$ cat src/rtl/sched_assign_ctrl.sv
// Timed per-target commit of a|b into q[t]. Operands are sampled at accept (mode 0) or at expiry (mode 1).
// Latency: an accept at edge k commits q[t] at edge k+1+req_dly; done[t] is high for the cycle after the commit edge.
// Backpressure: req_ready = ~busy[req_tgt]; flush cancels every pending slot and drops any same-cycle accept.
module sched_assign_ctrl #(
  parameter  int N_TGT = 4,
  parameter  int DLY_W = 6,
  localparam int TGT_W = $clog2(N_TGT)
) (
  input  logic             clk,
  input  logic             rst_n,
  input  logic             a,
  input  logic             b,
  input  logic             req_valid,
  output logic             req_ready,
  input  logic [TGT_W-1:0] req_tgt,
  input  logic [DLY_W-1:0] req_dly,
  input  logic             req_mode,
  input  logic             flush,
  output logic [N_TGT-1:0] q,
  output logic [N_TGT-1:0] busy,
  output logic [N_TGT-1:0] done
);

  typedef enum logic {S_IDLE = 1'b0, S_WAIT = 1'b1} slot_state_t;

  slot_state_t      state_q [N_TGT];
  slot_state_t      state_d [N_TGT];
  logic [DLY_W-1:0] cnt_q   [N_TGT];
  logic [DLY_W-1:0] cnt_d   [N_TGT];
  logic [N_TGT-1:0] mode_q, mode_d;
  logic [N_TGT-1:0] hold_q, hold_d;
  logic [N_TGT-1:0] q_d, done_d;
  logic             ab;
  logic             accept;

  assign ab        = a | b;
  assign req_ready = ~busy[req_tgt];
  // Flush has priority over a request arriving in the same cycle.
  assign accept    = req_valid & req_ready & ~flush;

  // busy is a direct view of the registered slot state.
  always_comb begin
    busy = '0;
    for (int t = 0; t < N_TGT; t++) begin
      busy[t] = (state_q[t] == S_WAIT);
    end
  end

  // Per-slot next state: load on accept, count down, then commit once cnt reaches zero.
  always_comb begin
    for (int t = 0; t < N_TGT; t++) begin
      state_d[t] = state_q[t];
      cnt_d[t]   = cnt_q[t];
    end
    mode_d = mode_q;
    hold_d = hold_q;
    q_d    = q;
    done_d = '0;
    for (int t = 0; t < N_TGT; t++) begin
      case (state_q[t])
        S_IDLE: begin
          if (accept && (req_tgt == TGT_W'(t))) begin
            state_d[t] = S_WAIT;
            cnt_d[t]   = req_dly;
            mode_d[t]  = req_mode;
            // Only the sample-at-accept mode captures the operands now.
            hold_d[t]  = req_mode ? hold_q[t] : ab;
          end
        end
        S_WAIT: begin
          if (flush) begin
            state_d[t] = S_IDLE;
          end else if (cnt_q[t] != '0) begin
            cnt_d[t] = cnt_q[t] - DLY_W'(1);
          end else begin
            q_d[t]     = mode_q[t] ? ab : hold_q[t];
            done_d[t]  = 1'b1;
            state_d[t] = S_IDLE;
          end
        end
        default: state_d[t] = S_IDLE;
      endcase
    end
  end

  // State, counters and outputs; reset drops any pending request without committing.
  always_ff @(posedge clk or negedge rst_n) begin
    if (!rst_n) begin
      for (int t = 0; t < N_TGT; t++) begin
        state_q[t] <= S_IDLE;
        cnt_q[t]   <= '0;
      end
      mode_q <= '0;
      hold_q <= '0;
      q      <= '0;
      done   <= '0;
    end else begin
      for (int t = 0; t < N_TGT; t++) begin
        state_q[t] <= state_d[t];
        cnt_q[t]   <= cnt_d[t];
      end
      mode_q <= mode_d;
      hold_q <= hold_d;
      q      <= q_d;
      done   <= done_d;
    end
  end

endmodule

$ cat config.mk
export PLATFORM = ihp-sg13g2
export DESIGN_NAME = sched_assign_ctrl
export DESIGN_NICKNAME = d
export VERILOG_FILES = /design/src/rtl/sched_assign_ctrl.sv
export SDC_FILE = /design/constraint.sdc
export NUM_CORES = 1
export LEC_CHECK = 0
export ABC_AREA = 1
export BUFFER_PORTS_ARGS = -buffer_cell sg13g2_buf_2
export CORE_MARGIN = 30
export CORE_UTILIZATION = 60
export CTS_BUF_LIST = sg13g2_buf_4
export DETAILED_ROUTE_END_ITERATION = 6
export MAX_ROUTING_LAYER = Metal4
export PLACE_DENSITY = 0.91
export SLEW_MARGIN = 40
export SYNTH_ARGS = -nofsm -noshare
export SYNTH_HDL_FRONTEND = slang
export SYNTH_SLANG_ARGS = --single-unit
$ cat constraint.sdc
create_clock -name clk -period 1.1 [get_ports clk]
set_input_delay 0.165 -clock clk [delete_from_list [all_inputs] [get_ports clk]]
set_output_delay 0.165 -clock clk [all_outputs]
set_load 0.005 [all_outputs]
==> impl_results.md, run 1 <==
- H-tree depth: 3
- WL per Instance: 22.4 µm
- Detail Placement HPWL: 6570 µm
- Dpl cell area: 4850 µm²
- Synthesized Nets: 332
- Number of max-capacitance violations reported: 0
- Cts bufs inserted: 9
- Drt initial violations: 130
- Post-Route Skew: 7.12 ps
- Final non-filler cell area: 5080 µm²
- Rows: 22
- Critical Path RT: 1200 ps
- Max Clock Freq: 934 MHz
- First-pass GRT wire length: 13,100 µm
- Seq/Total Area, Yosys: 47.3%
- Core outline area: 7190 µm²
- Via count normalized by instance count: 5.97
- Horizontal die dimension: 147 µm
- CP Max Fanout: 8
- Number of nets in the layout: 395
- Share of the cycle needed by the critical path after routing: 97.3%
- Leakage dissipation: 160 nW
- Number of well-tap cells placed: 0
- Largest area contributor in the netlist: dfrbpq_1
- Number of detailed-route iterations in the first pass: 4
- Height of the die: 147 µm
- Status: finished clean
- Post-route ant nets: 0
- Register-to-Register Setup Slack: 30 ps
- Count of filler cells inserted in the layout: 346
- Critical Path Sink Type: flip-flop
- Setup repair after global routing missed its margin: yes
- Total standard cell area after synthesis: 4550 µm²
- Via Count: 2,281
- Initial antenna violation count: 0
- Clock tree root driver cell: buf_4
- Top-area cell type share of the netlist area: 47.3%
- DRC: 0
- Setup violation total in the final timing report: 0
- Mean cell area of the mapped netlist: 14.4 µm²
- Area growth from synthesis to final layout: 11.6%
- Cell Count, Final, Fillers Out: 382
- Startpoint-to-endpoint class of the critical path: flip-flop to flip-flop
- Period minus WS final: 1070 ps
- Endpoint of the worst-slack reg-to-reg timing path: cnt_q[18]
- Register clock-pin slew on the reported worst setup and hold paths: 50 ps
- Clock tree from TritonCTS: done
- Via count of the first global-routing pass: 2,104
- Worst R2R Start: cnt_q[18]
- Number of placed I/O pins: 28
- Distinct cell type count of the synthesized netlist: 19
- Clock latency of the later-clocked register in the worst-skew pair: 230 ps
- Predominant post-synthesis flop cell: dfrbpq_1
- Count of buffers from port buffering: 27
- Clock sink total: 44
- Total instance count after detailed placement: 362
- Cell types with the largest area share after synthesis: dfrbpq_1 (47%), nand2_1 (10%), o21ai_1 (10%), inv_1 (5.5%), nand2_2 (5.3%)
- Critical path startpoint: cnt_q[18]
- Fraction of final layout cells sized beyond drive strength 1: 24.1%
- Deepest clock path buffer count: 2
- Synth warnings: 1
- Kind of start point of the critical path: flip-flop
- Path category of the worst min-delay check: input port to asynchronous set/reset pin
- Number of slew-limit violations in the final report: 0
- Hold Worst Slack: 125 ps
- Number of instances in the synthesized netlist: 317
- Remaining max-slew budget at the tightest pin: 91.3%
- Pins over their fanout limit: 0
- Initial Utilization: 63.4%
- R2R cell count: 7
- Arrival time at the worst endpoint: 1180 ps
- Worst-Margin Slew: 218 ps
- Drt total wl: 8550 µm
- Die area: 21,600 µm²
- Sum of negative setup slack: 0 ps
- GP Congestion: 0.603
- Remaining Overflow, GRT: 0
- Hold violation total from the final report: 0
- GRT Resource Usage Total: 7.26%
- Pin count of the biggest net entering global routing: 9
- Number of antenna diodes: 0
- Ratio of total power to cell area: 943 nW/µm²
- Worst voltage drop across the vdd grid: 6.41 mV
- Flops & latches, synth: 44
flip-flops by register name, indices dropped and copies added (netlist names):
register  flops
cnt_q        24
busy          4
done          4
hold_q        4
mode_q        4
q             4
placed cells by master, fill, tap and decap left out:
cell type  count
nor3_2         4
buf_8          3
nand3_1       14
nor2b_1        7
xnor2_1        4
buf_2         39
a21oi_1       14
nor2_2         5
dfrbpq_2       3
nand4_1        8
nor2b_2        1
nor2_1        21
o21ai_1       50
buf_1         18
inv_1         50
nor3_1         2
nand2b_1       2
nand2_2       26
dfrbpq_1      41
inv_2          2
buf_4          9
nand2_1       59
critical path: stages, from the launching register on:
cell	delay [ps]
dfrbpq_2	200
nor3_2	110
nand4_1	170
buf_2	120
nand2_2	50
nand2_2	90
buf_8	110
o21ai_1	80
cells by family (layout without fill, tap and decap cells):
group / count (synthesis) / after routing / share of synthesized area, %
compound gates: 64 / 64 / 12.8
xor+xnor: 4 / 4 / 1.28
buf+inv: 56 / 121 / 10.2
flops: 44 / 44 / 47.3
simple gates: 149 / 149 / 28.4
worst max path at each step:
stage	endpoint	slack (ps)	depth (start not counted)
2_1_floorplan	cnt_q[6]	70	9
6_report	cnt_q[18]	30	7
3_5_place_dp	hold_q[3]	-30	11
4_1_cts	cnt_q[3]	5	6
5_1_grt	cnt_q[20]	-50	7
3_3_place_gp	hold_q[1]	70	11
per-layer routing:
layer   global-route usage [%]  routed length [µm]  share of wire [%]
Metal5                       -                   0                  0
Metal4                  0.0624                 244                2.9
Metal2                    14.6                5030                 59
Metal3                    7.15                3270                 38
cell type report:
cell class                 count  area [µm²]  area share [%]
clock buffer                   9         131            2.57
clock inverter                 4        21.8           0.428
sequential                    44        2160            42.5
inverter                      48         265            5.21
timing repair buffer          60         555            10.9
multi-input combinational    217        1950            38.3
synthesized netlist by cell type, drive strengths merged (4+ instances only):
cell    instances
nand2          85
o21ai          50
inv            48
dfrbpq         44
nor2           26
a21oi          14
nand3          14
buf             8
nand4           8
nor2b           8
nor3            6
xnor2           4
what timing repair did:
action / 4_1_cts / 5_1_grt
endpoints found under the setup margin: 0 / 24
setup buffers: 0 / 7
gates resized for setup: 0 / 12
hold buffers: 0 / 0
power breakdown:
part | internal [W] | switching (W)
combinational | 0.000475 | 0.000648
sequential | 0.00278 | 0.000214
clock | 0.000312 | 0.000368
total | 0.00356 | 0.00123
stage by stage:
step           total power [W]  setup slack (ps)  utilization (%)
2_1_floorplan          0.00371              71.6                -
3_3_place_gp           0.00399              67.3             67.4
3_5_place_dp           0.00407             -31.6             67.4
4_1_cts                0.00474              4.85             69.6
5_1_grt                0.00502             -51.2             70.7
6_report               0.00479              29.5             70.7
Note: power is estimated with default switching activity, not from simulation.
==> run 2: changes to the inputs <==
--- a/config.mk
+++ b/config.mk
@@ -8,11 +8,12 @@
 export ABC_AREA = 1
 export BUFFER_PORTS_ARGS = -buffer_cell sg13g2_buf_2
 export CORE_MARGIN = 30
-export CORE_UTILIZATION = 60
+export CORE_UTILIZATION = 54
 export CTS_BUF_LIST = sg13g2_buf_4
 export DETAILED_ROUTE_END_ITERATION = 6
 export MAX_ROUTING_LAYER = Metal4
-export PLACE_DENSITY = 0.91
+export PLACE_DENSITY = 0.87
+export REMOVE_ABC_BUFFERS = 1
 export SLEW_MARGIN = 40
 export SYNTH_ARGS = -nofsm -noshare
 export SYNTH_HDL_FRONTEND = slang
==> constraint.sdc (replaced) <==
create_clock -name clk -period 0.9 [get_ports clk]
set_input_delay 0.135 -clock clk [delete_from_list [all_inputs] [get_ports clk]]
set_output_delay 0.135 -clock clk [all_outputs]
set_load 0.005 [all_outputs]
==> impl_results.md, run 2 (synthesized netlist as in run 1, its figures left out) <==
- Total power after layout: 0.00610 W
- Area taken by multi-input logic gates: 2010 µm²
- Violations in the final reports: setup timing
- Leakage dissipation: 200 nW
- Number of detailed-route iterations in the first pass: 4
- Clock sink total: 44
- Horizontal die dimension: 152 µm
- GP Congestion: 0.629
- Via count of the first global-routing pass: 2,400
- Number of max-capacitance violations reported: 0
- Ratio of total power to cell area: 1070 nW/µm²
- Max Clock Freq: 985 MHz
- Hold violation total from the final report: 0
- Drt initial violations: 134
- Number of placed I/O pins: 28
- Count of filler cells inserted in the layout: 380
- Initial Utilization: 55.0%
- Cts bufs inserted: 9
- Fraction of final layout cells sized beyond drive strength 1: 26.5%
- Initial antenna violation count: 0
- First-pass GRT wire length: 14,700 µm
- Pin count of the biggest net entering global routing: 9
- Detail Placement HPWL: 6910 µm
- Via Count: 2,489
- Period minus WS final: 1020 ps
- Count of buffers from port buffering: 27
- Deepest clock path buffer count: 2
- H-tree depth: 3
- Remaining max-slew budget at the tightest pin: 92.0%
- Number of slew-limit violations in the final report: 0
- Worst voltage drop across the vdd grid: 11.7 mV
- Largest register FFs: 24
- Final WS setup: -115 ps
- GRT Resource Usage Total: 7.53%
- DRC: 0
- Setup repair after global routing missed its margin: yes
- Via count normalized by instance count: 5.59
- Top library cells by usage in the layout, fill and taps aside: buf_1 (70), nand2_1 (53), inv_1 (50), o21ai_1 (50), buf_2 (42)
- Die area: 23,000 µm²
- Startpoint-to-endpoint class of the critical path: flip-flop to flip-flop
- Area growth from synthesis to final layout: 25.7%
- Register clock-pin slew on the reported worst setup and hold paths: 50 ps
- WL per Instance: 21.0 µm
- Number of antenna diodes: 0
- Worst R2R Start: cnt_q[7]
- FF+latch area: 2160 µm²
- Most common cell after layout, fill and taps aside: buf_1
- Share of the cycle needed by the critical path after routing: 113%
- Clock tree root driver cell: buf_4
- Kind of start point of the critical path: flip-flop
- Remaining Overflow, GRT: 0
- Rows: 24
- Worst-Margin Slew: 201 ps
- Number of nets in the layout: 458
- Height of the die: 152 µm
- Path category of the worst min-delay check: input port to asynchronous set/reset pin
- Worst setup slack after placement: -147 ps
- CP Max Fanout: 3
- Pins over their fanout limit: 0
- Clock tree from TritonCTS: done
- Core outline area: 8270 µm²
- Top register by number of flip-flops: cnt_q
- Arrival time at the worst endpoint: 1130 ps
- Critical Path Sink Type: flip-flop
- Post-Route Skew: 8.25 ps
- Number of well-tap cells placed: 0
- Drt total wl: 9330 µm
- Setup violation total in the final timing report: 37
- Critical Path RT: 1020 ps
- Status: finished with violations
- Clock latency of the later-clocked register in the worst-skew pair: 230 ps
- Post-route ant nets: 0
- Critical path startpoint: cnt_q[7]
[run 2: cell types whose count changed in the layout (fill, tap and decap cells not counted), sizes merged]
| cell | delta |
|---|---|
| buf | +63 |
[run 2: critical path: stages, from the launching register on]
cell	delay, ps
dfrbpq_2	190
nor3_2	110
nand4_1	120
buf_2	120
nand2_2	40
nand2_2	80
buf_2	100
buf_2	80
nand2_2	30
nand2_1	40
[run 2: power breakdown]
group | switching, W | internal [W] | total (W)
sequential | 0.000210 | 0.00340 | 0.00361
clock | 0.000443 | 0.000381 | 0.000824
combinational | 0.000912 | 0.000758 | 0.00167
[run 2: path summary, 6_finish.rpt]
kind                        endpoint  slack [ps]  cells after the start
setup / recovery           cnt_q[11]        -120                      9
hold / removal             cnt_q[10]         160                      1
setup reg to reg           cnt_q[11]        -120                      9
hold reg to reg                 q[0]         300                      2
max in group asynchronous  cnt_q[20]         490                      2
min in group clk           mode_q[2]         160                      3
[run 2: area by class of cell]
class	instances	area share, %
repair buffers	123	19.8
clock inverters	4	0.381
multi-input cells	217	35.1
clock buffers	9	2.28
flip-flops and latches	44	37.8
inverters	48	4.63
[run 2: stage by stage]
step,util [%],area [µm²],std cells,hold WS (ps),setup TNS (ps)
global route,69.1,5720,445,142,-5120
floorplan,-,4350,309,211,-3300
detailed placement,64.3,5320,415,293,-3190
CTS,68.0,5630,441,145,-2020
finish,69.1,5720,445,159,-2520
global placement,64.3,5320,415,288,-1860
[run 2: repair_timing]
item                                    CTS  global route
setup buffers                            17             8
resized for setup                        18            18
hold buffers                              0             0
endpoints found under the setup margin   40            44
endpoints found under the hold margin     0             0
pin swaps                                16            12
[run 2: layer usage]
layer | track usage (%) | part of all wire, % | routed length [µm] | vias up
Metal5 | - | 0 | 0 | -
Metal4 | 0.0386 | 5.8 | 544 | 0
Metal3 | 7.76 | 38 | 3530 | 100
Metal2 | 14.7 | 56 | 5260 | 1089
Metal1 | - | - | - | 1300
==> run 3: changes to the inputs <==
--- a/config.mk
+++ b/config.mk
@@ -7,12 +7,12 @@
 export LEC_CHECK = 0
 export ABC_AREA = 1
 export BUFFER_PORTS_ARGS = -buffer_cell sg13g2_buf_2
+export CAP_MARGIN = 10
 export CORE_MARGIN = 30
-export CORE_UTILIZATION = 54
-export CTS_BUF_LIST = sg13g2_buf_4
+export CORE_UTILIZATION = 53
 export DETAILED_ROUTE_END_ITERATION = 6
 export MAX_ROUTING_LAYER = Metal4
-export PLACE_DENSITY = 0.87
+export PLACE_DENSITY = 0.86
 export REMOVE_ABC_BUFFERS = 1
 export SLEW_MARGIN = 40
 export SYNTH_ARGS = -nofsm -noshare
==> impl_results.md, run 3 (synthesized netlist as in run 1, its figures left out) <==
- Violations in the final reports: setup timing
- Path category of the worst min-delay check: input port to asynchronous set/reset pin
- Horizontal die dimension: 153 µm
- Period minus WS final: 1030 ps
- Clock tree root driver cell: buf_4
- Register-to-Register Setup Slack: -130 ps
- Post-route ant nets: 0
- Critical Path Sink Type: flip-flop
- Initial Utilization: 54.4%
- Portion of total power attributed to the clock network: 13.3%
- Number of detailed-route iterations in the first pass: 4
- Kind of start point of the critical path: flip-flop
- Detail Placement HPWL: 7210 µm
- Sum of negative setup slack: -2670 ps
- Family of cells with the greatest summed delay on the critical path: simple AND/OR/NAND/NOR gates
- CP max-delay cell: dfrbpq_2
- GRT Resource Usage Total: 7.49%
- Setup repair after global routing missed its margin: yes
- Die area: 23,300 µm²
- Number of placed I/O pins: 28
- Status: finished with violations
- Via count of the first global-routing pass: 2,415
- Critical Path RT: 990 ps
- Max Clock Freq: 970 MHz
- Height of the die: 153 µm
- Drt total wl: 9550 µm
- Worst setup slack after placement: -194 ps
- Endpoint of the worst-slack reg-to-reg timing path: hold_q[1]
- Area growth from synthesis to final layout: 25.1%
- Core outline area: 8360 µm²
- Via count normalized by instance count: 5.71
- Hold violation total from the final report: 0
- Most common cell after layout, fill and taps aside: buf_1
- Drt initial violations: 139
- Post-Route Skew: 4.29 ps
- WL per Instance: 21.3 µm
- Count of buffers from port buffering: 27
- Clock tree from TritonCTS: done
- Top library cells by usage in the layout, fill and taps aside: buf_1 (75), nand2_1 (57), inv_1 (50), o21ai_1 (50), buf_2 (43)
- Design internal power: 0.00458 W
- Startpoint-to-endpoint class of the critical path: flip-flop to flip-flop
- Remaining Overflow, GRT: 0
- Capturing instance or port of the critical path: hold_q[1]
- Share of the cycle needed by the critical path after routing: 115%
- Number of slew-limit violations in the final report: 0
- Number of max-capacitance violations reported: 0
- Final WS setup: -131 ps
- Depth of the critical timing path with buffers and inverters included: 8
- Pins over their fanout limit: 0
- Core utilization of the finished layout: 68.1%
- Switching power of the nets: 0.00161 W
- CP Max Fanout: 5
- Rows: 24
- DRC: 0
- Total power after layout: 0.00619 W
- Clock latency of the later-clocked register in the worst-skew pair: 230 ps
- Count of filler cells inserted in the layout: 423
- Pin count of the biggest net entering global routing: 9
- Register clock-pin slew on the reported worst setup and hold paths: 50 ps
- Ratio of total power to cell area: 1090 nW/µm²
- Worst R2R Start: busy[1]
- Via Count: 2,558
- Crit-path cells: nand2_1 -> nand2_2 -> nor2_2 -> nand3_1 -> buf_2 -> nor2_2 -> nand2_1 -> o21ai_1
- Clock sink total: 44
- GP Congestion: 0.614
- Fraction of power spent switching nets: 26.0%
- First-pass GRT wire length: 15,000 µm
- Initial antenna violation count: 0
- Fraction of power consumed by sequential logic: 58.4%
- Number of antenna diodes: 0
- H-tree depth: 3
- Remaining max-slew budget at the tightest pin: 91.3%
- Worst-Margin Slew: 218 ps
- Largest register FFs: 24
- Gate power share: 28.3%
- Arrival time at the worst endpoint: 1120 ps
- Leakage dissipation: 199 nW
- CP bufs+invs: 1
- Number of nets in the layout: 461
- Setup violation total in the final timing report: 39
- R2R cell count: 8
- Critical path startpoint: busy[1]
- Max stage delay on crit path: 200 ps
- Worst voltage drop across the vdd grid: 6.33 mV
- Top register by number of flip-flops: cnt_q
- Fraction of final layout cells sized beyond drive strength 1: 25.9%
- Number of well-tap cells placed: 0
- Cts bufs inserted: 9
- Deepest clock path buffer count: 2
==> run 3: cell types whose count changed in the layout (fill, tap and decap cells not counted), sizes merged <==
cell / delta
buf: +3
==> run 3: metal layers <==
metal | vias to the layer above | GRT usage (%) | wire length (µm)
Metal5 | - | - | 0
Metal4 | 0 | 0 | 510
Metal3 | 116 | 7.58 | 3570
Metal2 | 1128 | 14.9 | 5480
Metal1 | 1314 | - | -
==> run 3: how the worst min path moves through the flow <==
stage	end	cells after the start	slack [ps]
2_1_floorplan	done[0]	1	210
3_3_place_gp	q[0]	2	290
3_5_place_dp	mode_q[3]	2	290
4_1_cts	busy[2]	1	130
5_1_grt	busy[2]	1	140
6_report	busy[2]	1	150
==> run 3: area by class of cell <==
type	instances	area [µm²]	share of cell area (%)
clock buffers	9	131	2.29
clock inverters	4	21.8	0.382
inverters	48	265	4.65
multi-input cells	217	1990	35.0
flip-flops and latches	44	2170	38.1
repair buffers	126	1110	19.6
==> run 3: repair_timing <==
action / in CTS / in global routing
hold buffers: 0 / 0
setup endpoints to repair: 40 / 45
hold endpoints to repair: 0 / 0
setup buffers: 12 / 9
pin swaps: 13 / 13
resized for setup: 19 / 20
cloned: 0 / 0
==> run 3: worst reg2reg max path, delay by kind of cell (launching register included) <==
kind	cells	stage delay (ps)
compound gates	1	60
buf+inv	1	130
flops	1	200
simple gates	6	510
==> run 3: per-stage QoR <==
| stage | instances | area (µm²) | hold slack (ps) |
|---|---|---|---|
| 3_3_place_gp | 416 | 5260 | 290 |
| 3_5_place_dp | 416 | 5260 | 291 |
| 2_1_floorplan | 309 | 4350 | 211 |
| 6_report | 448 | 5700 | 148 |
| 5_1_grt | 448 | 5700 | 135 |
| 4_1_cts | 440 | 5560 | 131 |
==> run 3: power by group through the flow <==
stage / Sequential (W) / Clock [W] / Combinational (W)
4_1_cts: 0.00360 / 0.000840 / 0.00165
5_1_grt: 0.00365 / 0.000906 / 0.00195
3_5_place_dp: 0.00362 / 0 / 0.00158
3_3_place_gp: 0.00359 / 0 / 0.00151
2_1_floorplan: 0.00363 / 0 / 0.000851
6_report: 0.00361 / 0.000822 / 0.00175
